==> src/rtl/vga_pkg.sv <==
// Default 800x600@60 Hz (40 MHz pixel clock) timing set and pattern helpers
// shared by the VGA timing generator and test-pattern top.
package vga_pkg;

   localparam int DEF_H_ACTIVE  = 800;
   localparam int DEF_H_FP      = 40;
   localparam int DEF_H_SYNC    = 128;
   localparam int DEF_H_BP      = 88;
   localparam int DEF_V_ACTIVE  = 600;
   localparam int DEF_V_FP      = 1;
   localparam int DEF_V_SYNC    = 4;
   localparam int DEF_V_BP      = 23;
   localparam int DEF_BAR_WIDTH = 100;

   localparam int DEF_H_TOTAL = DEF_H_ACTIVE + DEF_H_FP + DEF_H_SYNC + DEF_H_BP;
   localparam int DEF_V_TOTAL = DEF_V_ACTIVE + DEF_V_FP + DEF_V_SYNC + DEF_V_BP;
   localparam int DEF_H_W     = $clog2(DEF_H_TOTAL);
   localparam int DEF_V_W     = $clog2(DEF_V_TOTAL);

   localparam logic [2:0] RGB_BLACK = 3'b000;

   // Bars run white..black left to right, i.e. the colour is the bar index inverted.
   function automatic logic [2:0] bar_color(input logic [2:0] bar);
      return 3'd7 - bar;
   endfunction

endpackage

==> src/rtl/vga_timing.sv <==
// Horizontal/vertical raster counters with sync-window and active-area decode.
// Decode outputs are combinational; the top registers them.
module vga_timing
   import vga_pkg::*;
#(
   parameter int H_ACTIVE = DEF_H_ACTIVE,
   parameter int H_FP     = DEF_H_FP,
   parameter int H_SYNC   = DEF_H_SYNC,
   parameter int H_BP     = DEF_H_BP,
   parameter int V_ACTIVE = DEF_V_ACTIVE,
   parameter int V_FP     = DEF_V_FP,
   parameter int V_SYNC   = DEF_V_SYNC,
   parameter int V_BP     = DEF_V_BP
) (
   input  logic clk,
   input  logic reset,
   output logic o_line_end,
   output logic o_hsync_on,
   output logic o_vsync_on,
   output logic o_active
);

   localparam int H_TOTAL      = H_ACTIVE + H_FP + H_SYNC + H_BP;
   localparam int V_TOTAL      = V_ACTIVE + V_FP + V_SYNC + V_BP;
   localparam int H_W          = $clog2(H_TOTAL);
   localparam int V_W          = $clog2(V_TOTAL);
   localparam int H_SYNC_START = H_ACTIVE + H_FP;
   localparam int H_SYNC_END   = H_SYNC_START + H_SYNC;
   localparam int V_SYNC_START = V_ACTIVE + V_FP;
   localparam int V_SYNC_END   = V_SYNC_START + V_SYNC;

   logic [H_W-1:0] r_hcount;
   logic [V_W-1:0] r_vcount;
   logic           w_hwrap;
   logic           w_vwrap;

   assign w_hwrap = (r_hcount == H_W'(H_TOTAL - 1));
   assign w_vwrap = (r_vcount == V_W'(V_TOTAL - 1));

   // Vertical advances only on the line wrap, so the frame restarts at (0,0).
   always_ff @(posedge clk) begin
      if (reset) begin
         r_hcount <= '0;
         r_vcount <= '0;
      end else begin
         r_hcount <= w_hwrap ? '0 : r_hcount + H_W'(1);
         if (w_hwrap) begin
            r_vcount <= w_vwrap ? '0 : r_vcount + V_W'(1);
         end
      end
   end

   assign o_line_end = w_hwrap;
   assign o_hsync_on = (r_hcount >= H_W'(H_SYNC_START)) && (r_hcount < H_W'(H_SYNC_END));
   assign o_vsync_on = (r_vcount >= V_W'(V_SYNC_START)) && (r_vcount < V_W'(V_SYNC_END));
   assign o_active   = (r_hcount < H_W'(H_ACTIVE)) && (r_vcount < V_W'(V_ACTIVE));

endmodule

==> src/rtl/vga_controller.sv <==
// VGA timing generator with an eight-bar colour test pattern; every pin is
// driven from a register one cycle behind the raster counters.
module vga_controller
   import vga_pkg::*;
#(
   parameter int   H_ACTIVE  = DEF_H_ACTIVE,
   parameter int   H_FP      = DEF_H_FP,
   parameter int   H_SYNC    = DEF_H_SYNC,
   parameter int   H_BP      = DEF_H_BP,
   parameter int   V_ACTIVE  = DEF_V_ACTIVE,
   parameter int   V_FP      = DEF_V_FP,
   parameter int   V_SYNC    = DEF_V_SYNC,
   parameter int   V_BP      = DEF_V_BP,
   parameter logic SYNC_POL  = 1'b1,
   parameter int   BAR_WIDTH = DEF_BAR_WIDTH
) (
   input  logic clk,
   input  logic reset,
   output logic hsync,
   output logic vsync,
   output logic red,
   output logic grn,
   output logic blu
);

   localparam int             BAR_W    = $clog2(BAR_WIDTH + 1);
   localparam logic [BAR_W-1:0] BAR_LAST = BAR_W'(BAR_WIDTH - 1);

   logic             w_line_end;
   logic             w_hsync_on;
   logic             w_vsync_on;
   logic             w_active;
   logic [BAR_W-1:0] r_bar_left;
   logic [2:0]       r_bar;
   logic             r_hsync;
   logic             r_vsync;
   logic [2:0]       r_rgb;

   vga_timing #(
      .H_ACTIVE (H_ACTIVE),
      .H_FP     (H_FP),
      .H_SYNC   (H_SYNC),
      .H_BP     (H_BP),
      .V_ACTIVE (V_ACTIVE),
      .V_FP     (V_FP),
      .V_SYNC   (V_SYNC),
      .V_BP     (V_BP)
   ) u_timing (
      .clk        (clk),
      .reset      (reset),
      .o_line_end (w_line_end),
      .o_hsync_on (w_hsync_on),
      .o_vsync_on (w_vsync_on),
      .o_active   (w_active)
   );

   // Bar index tracks hcount/BAR_WIDTH without a divider: a down-counter
   // reloads every BAR_WIDTH pixels and the whole thing restarts with the line.
   // The index saturates at 7; past the active area it is masked anyway.
   always_ff @(posedge clk) begin
      if (reset || w_line_end) begin
         r_bar      <= '0;
         r_bar_left <= BAR_LAST;
      end else if (r_bar_left == '0) begin
         r_bar_left <= BAR_LAST;
         if (r_bar != 3'd7) begin
            r_bar <= r_bar + 3'd1;
         end
      end else begin
         r_bar_left <= r_bar_left - BAR_W'(1);
      end
   end

   always_ff @(posedge clk) begin
      if (reset) begin
         r_hsync <= ~SYNC_POL;
         r_vsync <= ~SYNC_POL;
         r_rgb   <= RGB_BLACK;
      end else begin
         r_hsync <= w_hsync_on ? SYNC_POL : ~SYNC_POL;
         r_vsync <= w_vsync_on ? SYNC_POL : ~SYNC_POL;
         r_rgb   <= w_active ? bar_color(r_bar) : RGB_BLACK;
      end
   end

   assign hsync            = r_hsync;
   assign vsync            = r_vsync;
   assign {red, grn, blu}  = r_rgb;

endmodule

==> config.mk <==
export PLATFORM = asap7
export DESIGN_NAME = vga_controller
export DESIGN_NICKNAME = d
export VERILOG_FILES = /design/src/rtl/vga_pkg.sv /design/src/rtl/vga_timing.sv /design/src/rtl/vga_controller.sv
export SDC_FILE = /design/constraint.sdc
export NUM_CORES = 1
export LEC_CHECK = 0
export ABC_CLOCK_PERIOD_IN_PS = 610
export BUFFER_PORTS_ARGS = -buffer_cell BUFx2_ASAP7_75t_R
export CAP_MARGIN = 20
export CELL_PAD_IN_SITES_DETAIL_PLACEMENT = 0
export CELL_PAD_IN_SITES_GLOBAL_PLACEMENT = 1
export CORE_ASPECT_RATIO = 1.5
export CORE_MARGIN = 0.75
export CORE_UTILIZATION = 55
export CORNER = BC
export CTS_BUF_LIST = BUFx8_ASAP7_75t_R
export CTS_CLUSTER_DIAMETER = 50
export DETAILED_ROUTE_END_ITERATION = 6
export PLACE_DENSITY_LB_ADDON = 0.25
export SYNTH_ARGS = -nofsm -noshare
export SYNTH_HDL_FRONTEND = slang
export SYNTH_SLANG_ARGS = --single-unit
==> constraint.sdc <==
# times in ps, capacitances in fF
create_clock -name clk -period 610 [get_ports clk]
set_clock_uncertainty 10 [all_clocks]
set_input_delay 30.5 -clock clk [delete_from_list [all_inputs] [get_ports clk]]
set_output_delay 30.5 -clock clk [all_outputs]
set_load 0.5 [all_outputs]
### Yosys cells after proc, flatten, opt, wreduce, memory -nomap -nowiden

Cells that the tools add are included.

* bits in registers: 36
* word-level logic and storage cells: 34

* add/subtract/negate cells: 5
* order comparisons: 6
* equal/unequal tests: 3
* muxes and demuxes: 3
* bitwise gates (word level): 1
* reductions and logical operators: 9

Operators by type and width (count)
* less-than comparator 11 x 10 -> 1 bit (second input constant): 2
* less-than comparator 10 bit (second input constant): 2
* adder 11 x 1 -> 11 bit (second input constant): 1
* equality test 11 bit (second input constant): 1
* greater-or-equal comparator 11 x 10 -> 1 bit (second input constant): 1
* adder 10 x 1 -> 10 bit (second input constant): 1
* equality test 10 bit (second input constant): 1
* greater-or-equal comparator 10 bit (second input constant): 1
* two-way mux 10 bit: 1
* logical NOT 7 bit: 1
* subtractor 7 x 1 -> 7 bit (second input constant): 1
* OR reduction 2 bit: 3
* adder 3 x 1 -> 3 bit (second input constant): 1
* logical AND 1 bit: 3
* != test 3 bit (second input constant): 1
* subtractor 3 bit (first input constant): 1
* two-way mux 1 bit: 2
* AND reduction 2 bit: 1
* logical OR 1 bit: 1
* NOT 1 bit: 1

### Logic depth before layout (Yosys ltp)

Gate-level depths: netlist of run 1.

* depth after elaboration: 4
* gate-level depth with buffers: 6
* depth with buffers taken out: 4

### By module

From an unflattened synthesis of run 1, not the netlist that was laid out.

* cells, all modules: 179
* area total of the unflattened synthesis: 24.771 µm²

By module, submodules not included
* vga_timing: instances 1, cells an instance 117, area an instance 15.878 µm², seq. area each 6.124 µm²
* vga_controller: instances 1, cells an instance 62, area an instance 8.894 µm², seq. area each 4.374 µm²

### Worst setup path before layout of run 1

No wires, ideal clock.

* path type: flip-flop to flip-flop
* start: register u_timing.r_hcount[0]
* end: register u_timing.r_vcount[1]
* setup time: 15.0 ps
* data arrival time: 177.0 ps
* data required time: 585.0 ps
* setup slack: 408.0 ps
* stages on the path, launching flop included: 6
* buffers on the path: 1
* period minus slack after synthesis: 202.0 ps
* cell sequence: DFFHQNx1 OR5x1 OR5x1 BUFx3 XOR2x2 AND2x2

* cells in the longest elaborated chain, start to end: 1

RTL lines
* start: declaration: RTL line vga_timing.sv:32 `logic [H_W-1:0] r_hcount;`
* start signal: assignment: RTL line vga_timing.sv:46 `r_hcount <= w_hwrap ? '0 : r_hcount + H_W'(1);`
* equality test 11 bit: RTL line vga_timing.sv:37 `assign w_hwrap = (r_hcount == H_W'(H_TOTAL - 1));`
* end signal: assignment: RTL line vga_timing.sv:48 `r_vcount <= w_vwrap ? '0 : r_vcount + V_W'(1);`
* end: declaration: RTL line vga_timing.sv:33 `logic [V_W-1:0] r_vcount;`

Every way passes these cells.
A chain may end at the register's enable or synchronous reset.

### Worst setup path after layout of run 1

* start: register u_timing.r_hcount[0]
* end: register u_timing.r_vcount[6]

The elaborated chain is that of the path after synthesis.

==> results of run 1 <==
final cells by class:
class / count / share of cell area
tap: 60 / 0.0622
multi-input combinational: 122 / 0.467
sequential: 36 / 0.373
inverter: 23 / 0.0358
clock buffer: 7 / 0.0435
timing repair buffer: 7 / 0.0181
layer usage:
metal	vias up	global-route usage	part of all wire
M1	677	-	-
M2	914	0.125	0.34
M3	61	0.166	0.58
M4	13	0.0181	0.041
M5	0	0.0317	0.036
M6	0	0	0
M7	-	0	0
kinds of logic (layout without fill, tap and decap cells):
kind of cell | Yosys count | in the layout
xor gates and xnor gates | 8 | 8
and+or+nand+nor | 90 | 90
AOI/OAI and AO/OA | 24 | 24
DFF | 36 | 36
buffers and inverters | 33 | 37
worst register-to-register path, stage delays in order, from the launching register on:
cell and delay, ps:
DFFHQNx1 51, OR5x1 63, OR5x1 62, OR5x1 37
AND3x2 14
how the worst min path moves through the flow:
stage	from	endpoint	depth (start not counted)	slack (ps)
floorplan	reset	u_timing.r_vcount[7]	1	16
global placement	r_bar[0]	r_rgb[0]	1	29
detailed placement	reset	u_timing.r_vcount[7]	2	31
CTS	reset	u_timing.r_vcount[7]	3	4
global route	reset	u_timing.r_vcount[7]	3	3
finish	reset	u_timing.r_vcount[7]	3	4
placed cells by master (no fill, tap or decap):
| master | instances |
|---|---|
| DFFHQNx1 | 36 |
| INVx1 | 23 |
| AND3x1 | 23 |
| OR4x1 | 14 |
| NAND2x1 | 13 |
| OR3x1 | 11 |
| NOR2x1 | 8 |
| BUFx8 | 7 |
| BUFx2 | 7 |
| AND5x1 | 5 |
| OAI21x1 | 5 |
| OA211x2 | 5 |
| OA21x2 | 5 |
| XOR2x2 | 5 |
| OR5x1 | 4 |
| AND2x2 | 4 |
| AO31x2 | 3 |
| XNOR2x2 | 3 |
| AND4x1 | 2 |
| NAND3x1 | 2 |
| OR2x2 | 2 |
| OA31x2 | 2 |
| AO21x1 | 2 |
| AND2x4 | 1 |
| AOI211x1 | 1 |
| AND3x2 | 1 |
| AOI21x1 | 1 |
stage by stage:
| stage | power, mW | setup WS [ps] | util | hold WS [ps] | cell area (um2) |
|---|---|---|---|---|---|
| floorplan | 0.104 | 408 | - | 15.8 | 25.4 |
| finish | 0.184 | 370 | 0.631 | 4.38 | 28.1 |
| global placement | 0.105 | 369 | 0.602 | 29.4 | 26.8 |
| global route | 0.188 | 366 | 0.631 | 3.34 | 28.1 |
| detailed placement | 0.105 | 366 | 0.602 | 30.5 | 26.8 |
| CTS | 0.185 | 369 | 0.631 | 3.98 | 28.1 |
flip-flops by register name (all words and copies together), names as in the netlist:
name and cells:
hsync 1, r_bar 3, r_bar_left 7, r_rgb 3
u_timing.r_hcount 11, u_timing.r_vcount 10, vsync 1
power by group:
part	internal (mW)	switching (mW)	total [mW]
Sequential	0.0916	0.00253	0.0941
Combinational	0.00462	0.00375	0.00837
Clock	0.0517	0.0301	0.0818
what timing repair did:
item                      4_1_cts  5_1_grt
hold buffers                    1        0
hold endpoints to repair        1        0
setup buffers                   0        0
==> impl_metrics.tcl, run 1 <==
set metrics [dict create \
    dr_wl_m3_um 228 \
    path_class "flop to flop" \
    finalSetupViolations 0 \
    die_w_um 7.05 \
    cts_resized 0 \
    nFillCells 227 \
    yosys.area_share.adder 0 \
    cts_made_buffers 5 \
    syn_to_final_growth_pct 10.8 \
    drc 0 \
    cp_slowest_stage_delay_ps 63 \
    syn-num-nets 193 \
    synth_async_sr_flop_share 0 \
    route.m4.wl_um 16 \
    crit_chain "OR5x1 -> OR5x1 -> OR5x1 -> AND3x2" \
    drive_gt1_frac 0.231 \
    root_buffer "BUFx8" \
    worstMarginPinSlew_ps 80.7 \
    netlist_top_cells_count "DFFHQNx1, AND3x1, INVx1, OR4x1, NAND2x1" \
    reg2reg_depth 4 \
    synth.most_common_cell "DFFHQNx1" \
    ys.flop_type "DFFHQNx1" \
    initial_utilization 0.569 \
    synth_comb_area_leader "simple AND/OR/NAND/NOR gates" \
    instances_no_fill 255 \
    critPathRequiredTime_ps 632 \
    crit_path_end_kind "flop" \
    dieArea_um2 69.2 \
    crit_path_end "u_timing.r_vcount[6]" \
    wl_um 393 \
    fmax_mhz 4160 \
    wl_m2_um 134 \
    synthCells 191 \
    register_area_um2 10.5 \
    drt-initial-drc-count 13 \
    numPortBuffers 6 \
    maxCapViolCount 0 \
    power_density_nw_per_um2 6550 \
    final_antenna_net_count 0 \
    fp-row-count 30 \
    final.period_utilization 0.394 \
    setup-tns-final_ps 0 \
    synth_area_um2 25.4 \
    clk_pin_slew_ps 11 \
    slowest_stage "OR5x1" \
    multi_input_area_um2 13.2 \
    h-tree-depth 2 \
    synth_area_leaders "DFFHQNx1, AND3x1, OR4x1, NAND2x1, INVx1" \
    grt_pass1_vias 1542 \
    crit_start "u_timing.r_hcount[0]" \
    r2r_end "u_timing.r_vcount[6]" \
    cpMostUsedCell "OR5x1" \
    grt_start_max_net_pins 16 \
    slew_violations 0 \
    first_pass_iters 3 \
    cts_buffer_depth 2 \
    die_y_um 9.82 \
    yosysWarningCount 1 \
    yosys.area.top_type "DFFHQNx1" \
    arrival_ps 262 \
    core_um2 44.6 \
    clock_sinks 36 \
    crit_fanout 14 \
    track_usage 0.0710 \
    relSlewSlack 0.748 \
    worstHoldPathType "input port to flop" \
    ys_seq_elements 36 \
    ir_drop_uv 2400 \
    cts_tree "built" \
    finalHoldViolCount 0 \
    leakagePower_nw 16.4 \
    seq_area_frac_synth 0.413 \
    dp_hpwl_um 296 \
    gp_congestion 0.521 \
    clk_latency_ps 36 \
    dp.cells 247 \
    synthXorXnorAreaFrac 0.0505 \
    avgSynthCellArea_um2 0.133 \
    dr_total_vias 1665 \
    crit_cells 4 \
    io_pins 7 \
    rsz0062_at_grt "no" \
    vias_per_cell 6.53 \
    synth_simple_gate_area_share 0.338 \
    critPathLaunchType "flop" \
    synth.distinct_cells 27 \
    synth-compound-area-share 0.129 \
    antenna-diode-count 0 \
    grt_overflow 0 \
    r2r_slack_ps 370 \
    fin_nets 197 \
    r2r_start "u_timing.r_hcount[0]" \
    cp_top_family "simple AND/OR/NAND/NOR gates" \
    worst-path-buf-inv 0 \
    synth_top_cell_area_share 0.413 \
    status "completed" \
    wire_per_inst_um 1.54 \
    finalCriticalPeriod_ps 240 \
    grt_pass1_wl_um 624 \
]
Power figures use the tool's default switching activity.
==> run 2, diff against run 1 <==
- ABC_CLOCK_PERIOD_IN_PS: 610 -> 220
- CORE_UTILIZATION: 55 -> 46
- clock period: 610 -> 220 ps (I/O delays scaled with it)
==> impl_metrics.tcl, run 2 (synthesis results as in run 1) <==
set metrics [dict create \
    antenna-diode-count 0 \
    ir_drop_uv 4990 \
    top_regs "u_timing.r_hcount (11), u_timing.r_vcount (10), r_bar_left (7)" \
    largest_register_ffs 11 \
    gp_congestion 0.516 \
    dp_hpwl_um 326 \
    core_um2 53.9 \
    clock_sinks 36 \
    setup-tns-final_ps 0 \
    p_total_uw 498 \
    dr_total_vias 1709 \
    initial_utilization 0.471 \
    drt-initial-drc-count 8 \
    die_w_um 7.57 \
    dieArea_um2 80.2 \
    fin_util 0.551 \
    die_y_um 10.6 \
    leakagePower_nw 18.3 \
    fmax_mhz 5020 \
    wl_um 424 \
    r2r_start "u_timing.r_hcount[3]" \
    timing.hold.ws_ps 7.10 \
    crit_fanout 8 \
    fp-row-count 33 \
    io_pins 7 \
    final_common_cell "DFFHQNx1" \
    crit_path_end_kind "flop" \
    min_from "reset" \
    path_class "flop to flop" \
    fin_ws_ps 20.7 \
    r2r_end "u_timing.r_vcount[6]" \
    grt_pass1_wl_um 700 \
    reg2reg_depth 4 \
    grt_overflow 0 \
    hold_path_end "u_timing.r_vcount[7]" \
    power_density_nw_per_um2 16800 \
    numPortBuffers 6 \
    layout_common_cells "DFFHQNx1, INVx1, AND3x1, OR4x1" \
    pre_cts_ws_ps 18.6 \
    finalCriticalPeriod_ps 199 \
    first_pass_iters 2 \
    largest_register "u_timing.r_hcount" \
    root_buffer "BUFx8" \
    track_usage 0.0701 \
    syn_to_final_growth_pct 17.0 \
    relSlewSlack 0.758 \
    maxCapViolCount 0 \
    finalSetupViolations 0 \
    critPathRequiredTime_ps 242 \
    drc 0 \
    worstHoldPathType "input port to flop" \
    final_antenna_net_count 0 \
    fin_nets 212 \
    slew_violations 0 \
    wire_per_inst_um 1.53 \
    vias_per_cell 6.17 \
    grt_start_max_net_pins 16 \
    final.period_utilization 0.906 \
    rsz0062_at_grt "no" \
    critPathLaunchType "flop" \
    finalHoldViolCount 0 \
    clk_pin_slew_ps 13 \
    status "completed" \
    worstMarginPinSlew_ps 77.4 \
    clk_latency_ps 37 \
    holdPathStages 5 \
    cts_resized 0 \
    grt_pass1_vias 1655 \
    arrival_ps 221 \
    cts_tree "built" \
    cts_buffer_depth 2 \
    r2r_slack_ps 21 \
    h-tree-depth 2 \
    drive_gt1_frac 0.289 \
    cts_made_buffers 5 \
]
[run 2: layout make-up]
type                    instances  area (um2)
clock buffers                   5       0.875
clock inverters                 3       0.467
fillers                       303        24.2
inverters                      23        1.01
multi-input cells             122        13.2
flip-flops and latches         36        10.5
well taps                      66        1.92
repair buffers                 22        1.79
[run 2: routing by layer]
metal	track usage	wire (um)	up-vias
M1	-	-	708
M2	0.116	136	933
M3	0.175	259	56
M4	0.0171	14	12
M5	0.0276	13	0
M6	0	0	0
M7	0	0	-
[run 2: power by group]
| part | internal [mW] | total (mW) | switching [mW] | leakage [nW] |
|---|---|---|---|---|
| logic | 0.0151 | 0.0279 | 0.0128 | 11.5 |
| clock network | 0.112 | 0.212 | 0.100 | 0.953 |
| registers | 0.254 | 0.259 | 0.00512 | 5.75 |
| total | 0.380 | 0.498 | 0.118 | 18.3 |
[run 2: worst max-delay path by stage]
stage | slack (ps) | from | to | depth (start not counted)
after CTS | 21 | u_timing.r_hcount[3] | u_timing.r_vcount[6] | 4
after floorplan | 18 | u_timing.r_hcount[0] | u_timing.r_vcount[1] | 5
after global routing | 18 | u_timing.r_hcount[3] | u_timing.r_vcount[6] | 4
final | 21 | u_timing.r_hcount[3] | u_timing.r_vcount[6] | 4
after detailed placement | 19 | u_timing.r_hcount[3] | u_timing.r_vcount[1] | 4
after global placement | 20 | u_timing.r_hcount[4] | u_timing.r_vcount[1] | 4
[run 2: per-stage QoR]
stage | cell area [um2] | instances
finish | 29.7 | 277
CTS | 29.7 | 277
global route | 29.7 | 277
global placement | 28.2 | 266
floorplan | 25.4 | 191
detailed placement | 28.2 | 266
[run 2: what timing repair did]
action                                  CTS  global route
hold buffers                              3             0
hold endpoints to repair                  2             0
setup buffers                             0             0
endpoints found under the setup margin    0             0
[run 2: critical path: stages (launching register included)]
cell,delay [ps]
DFFHQNx1,38
OR5x1,41
OR5x1,54
OR5x1,37
AND3x2,14
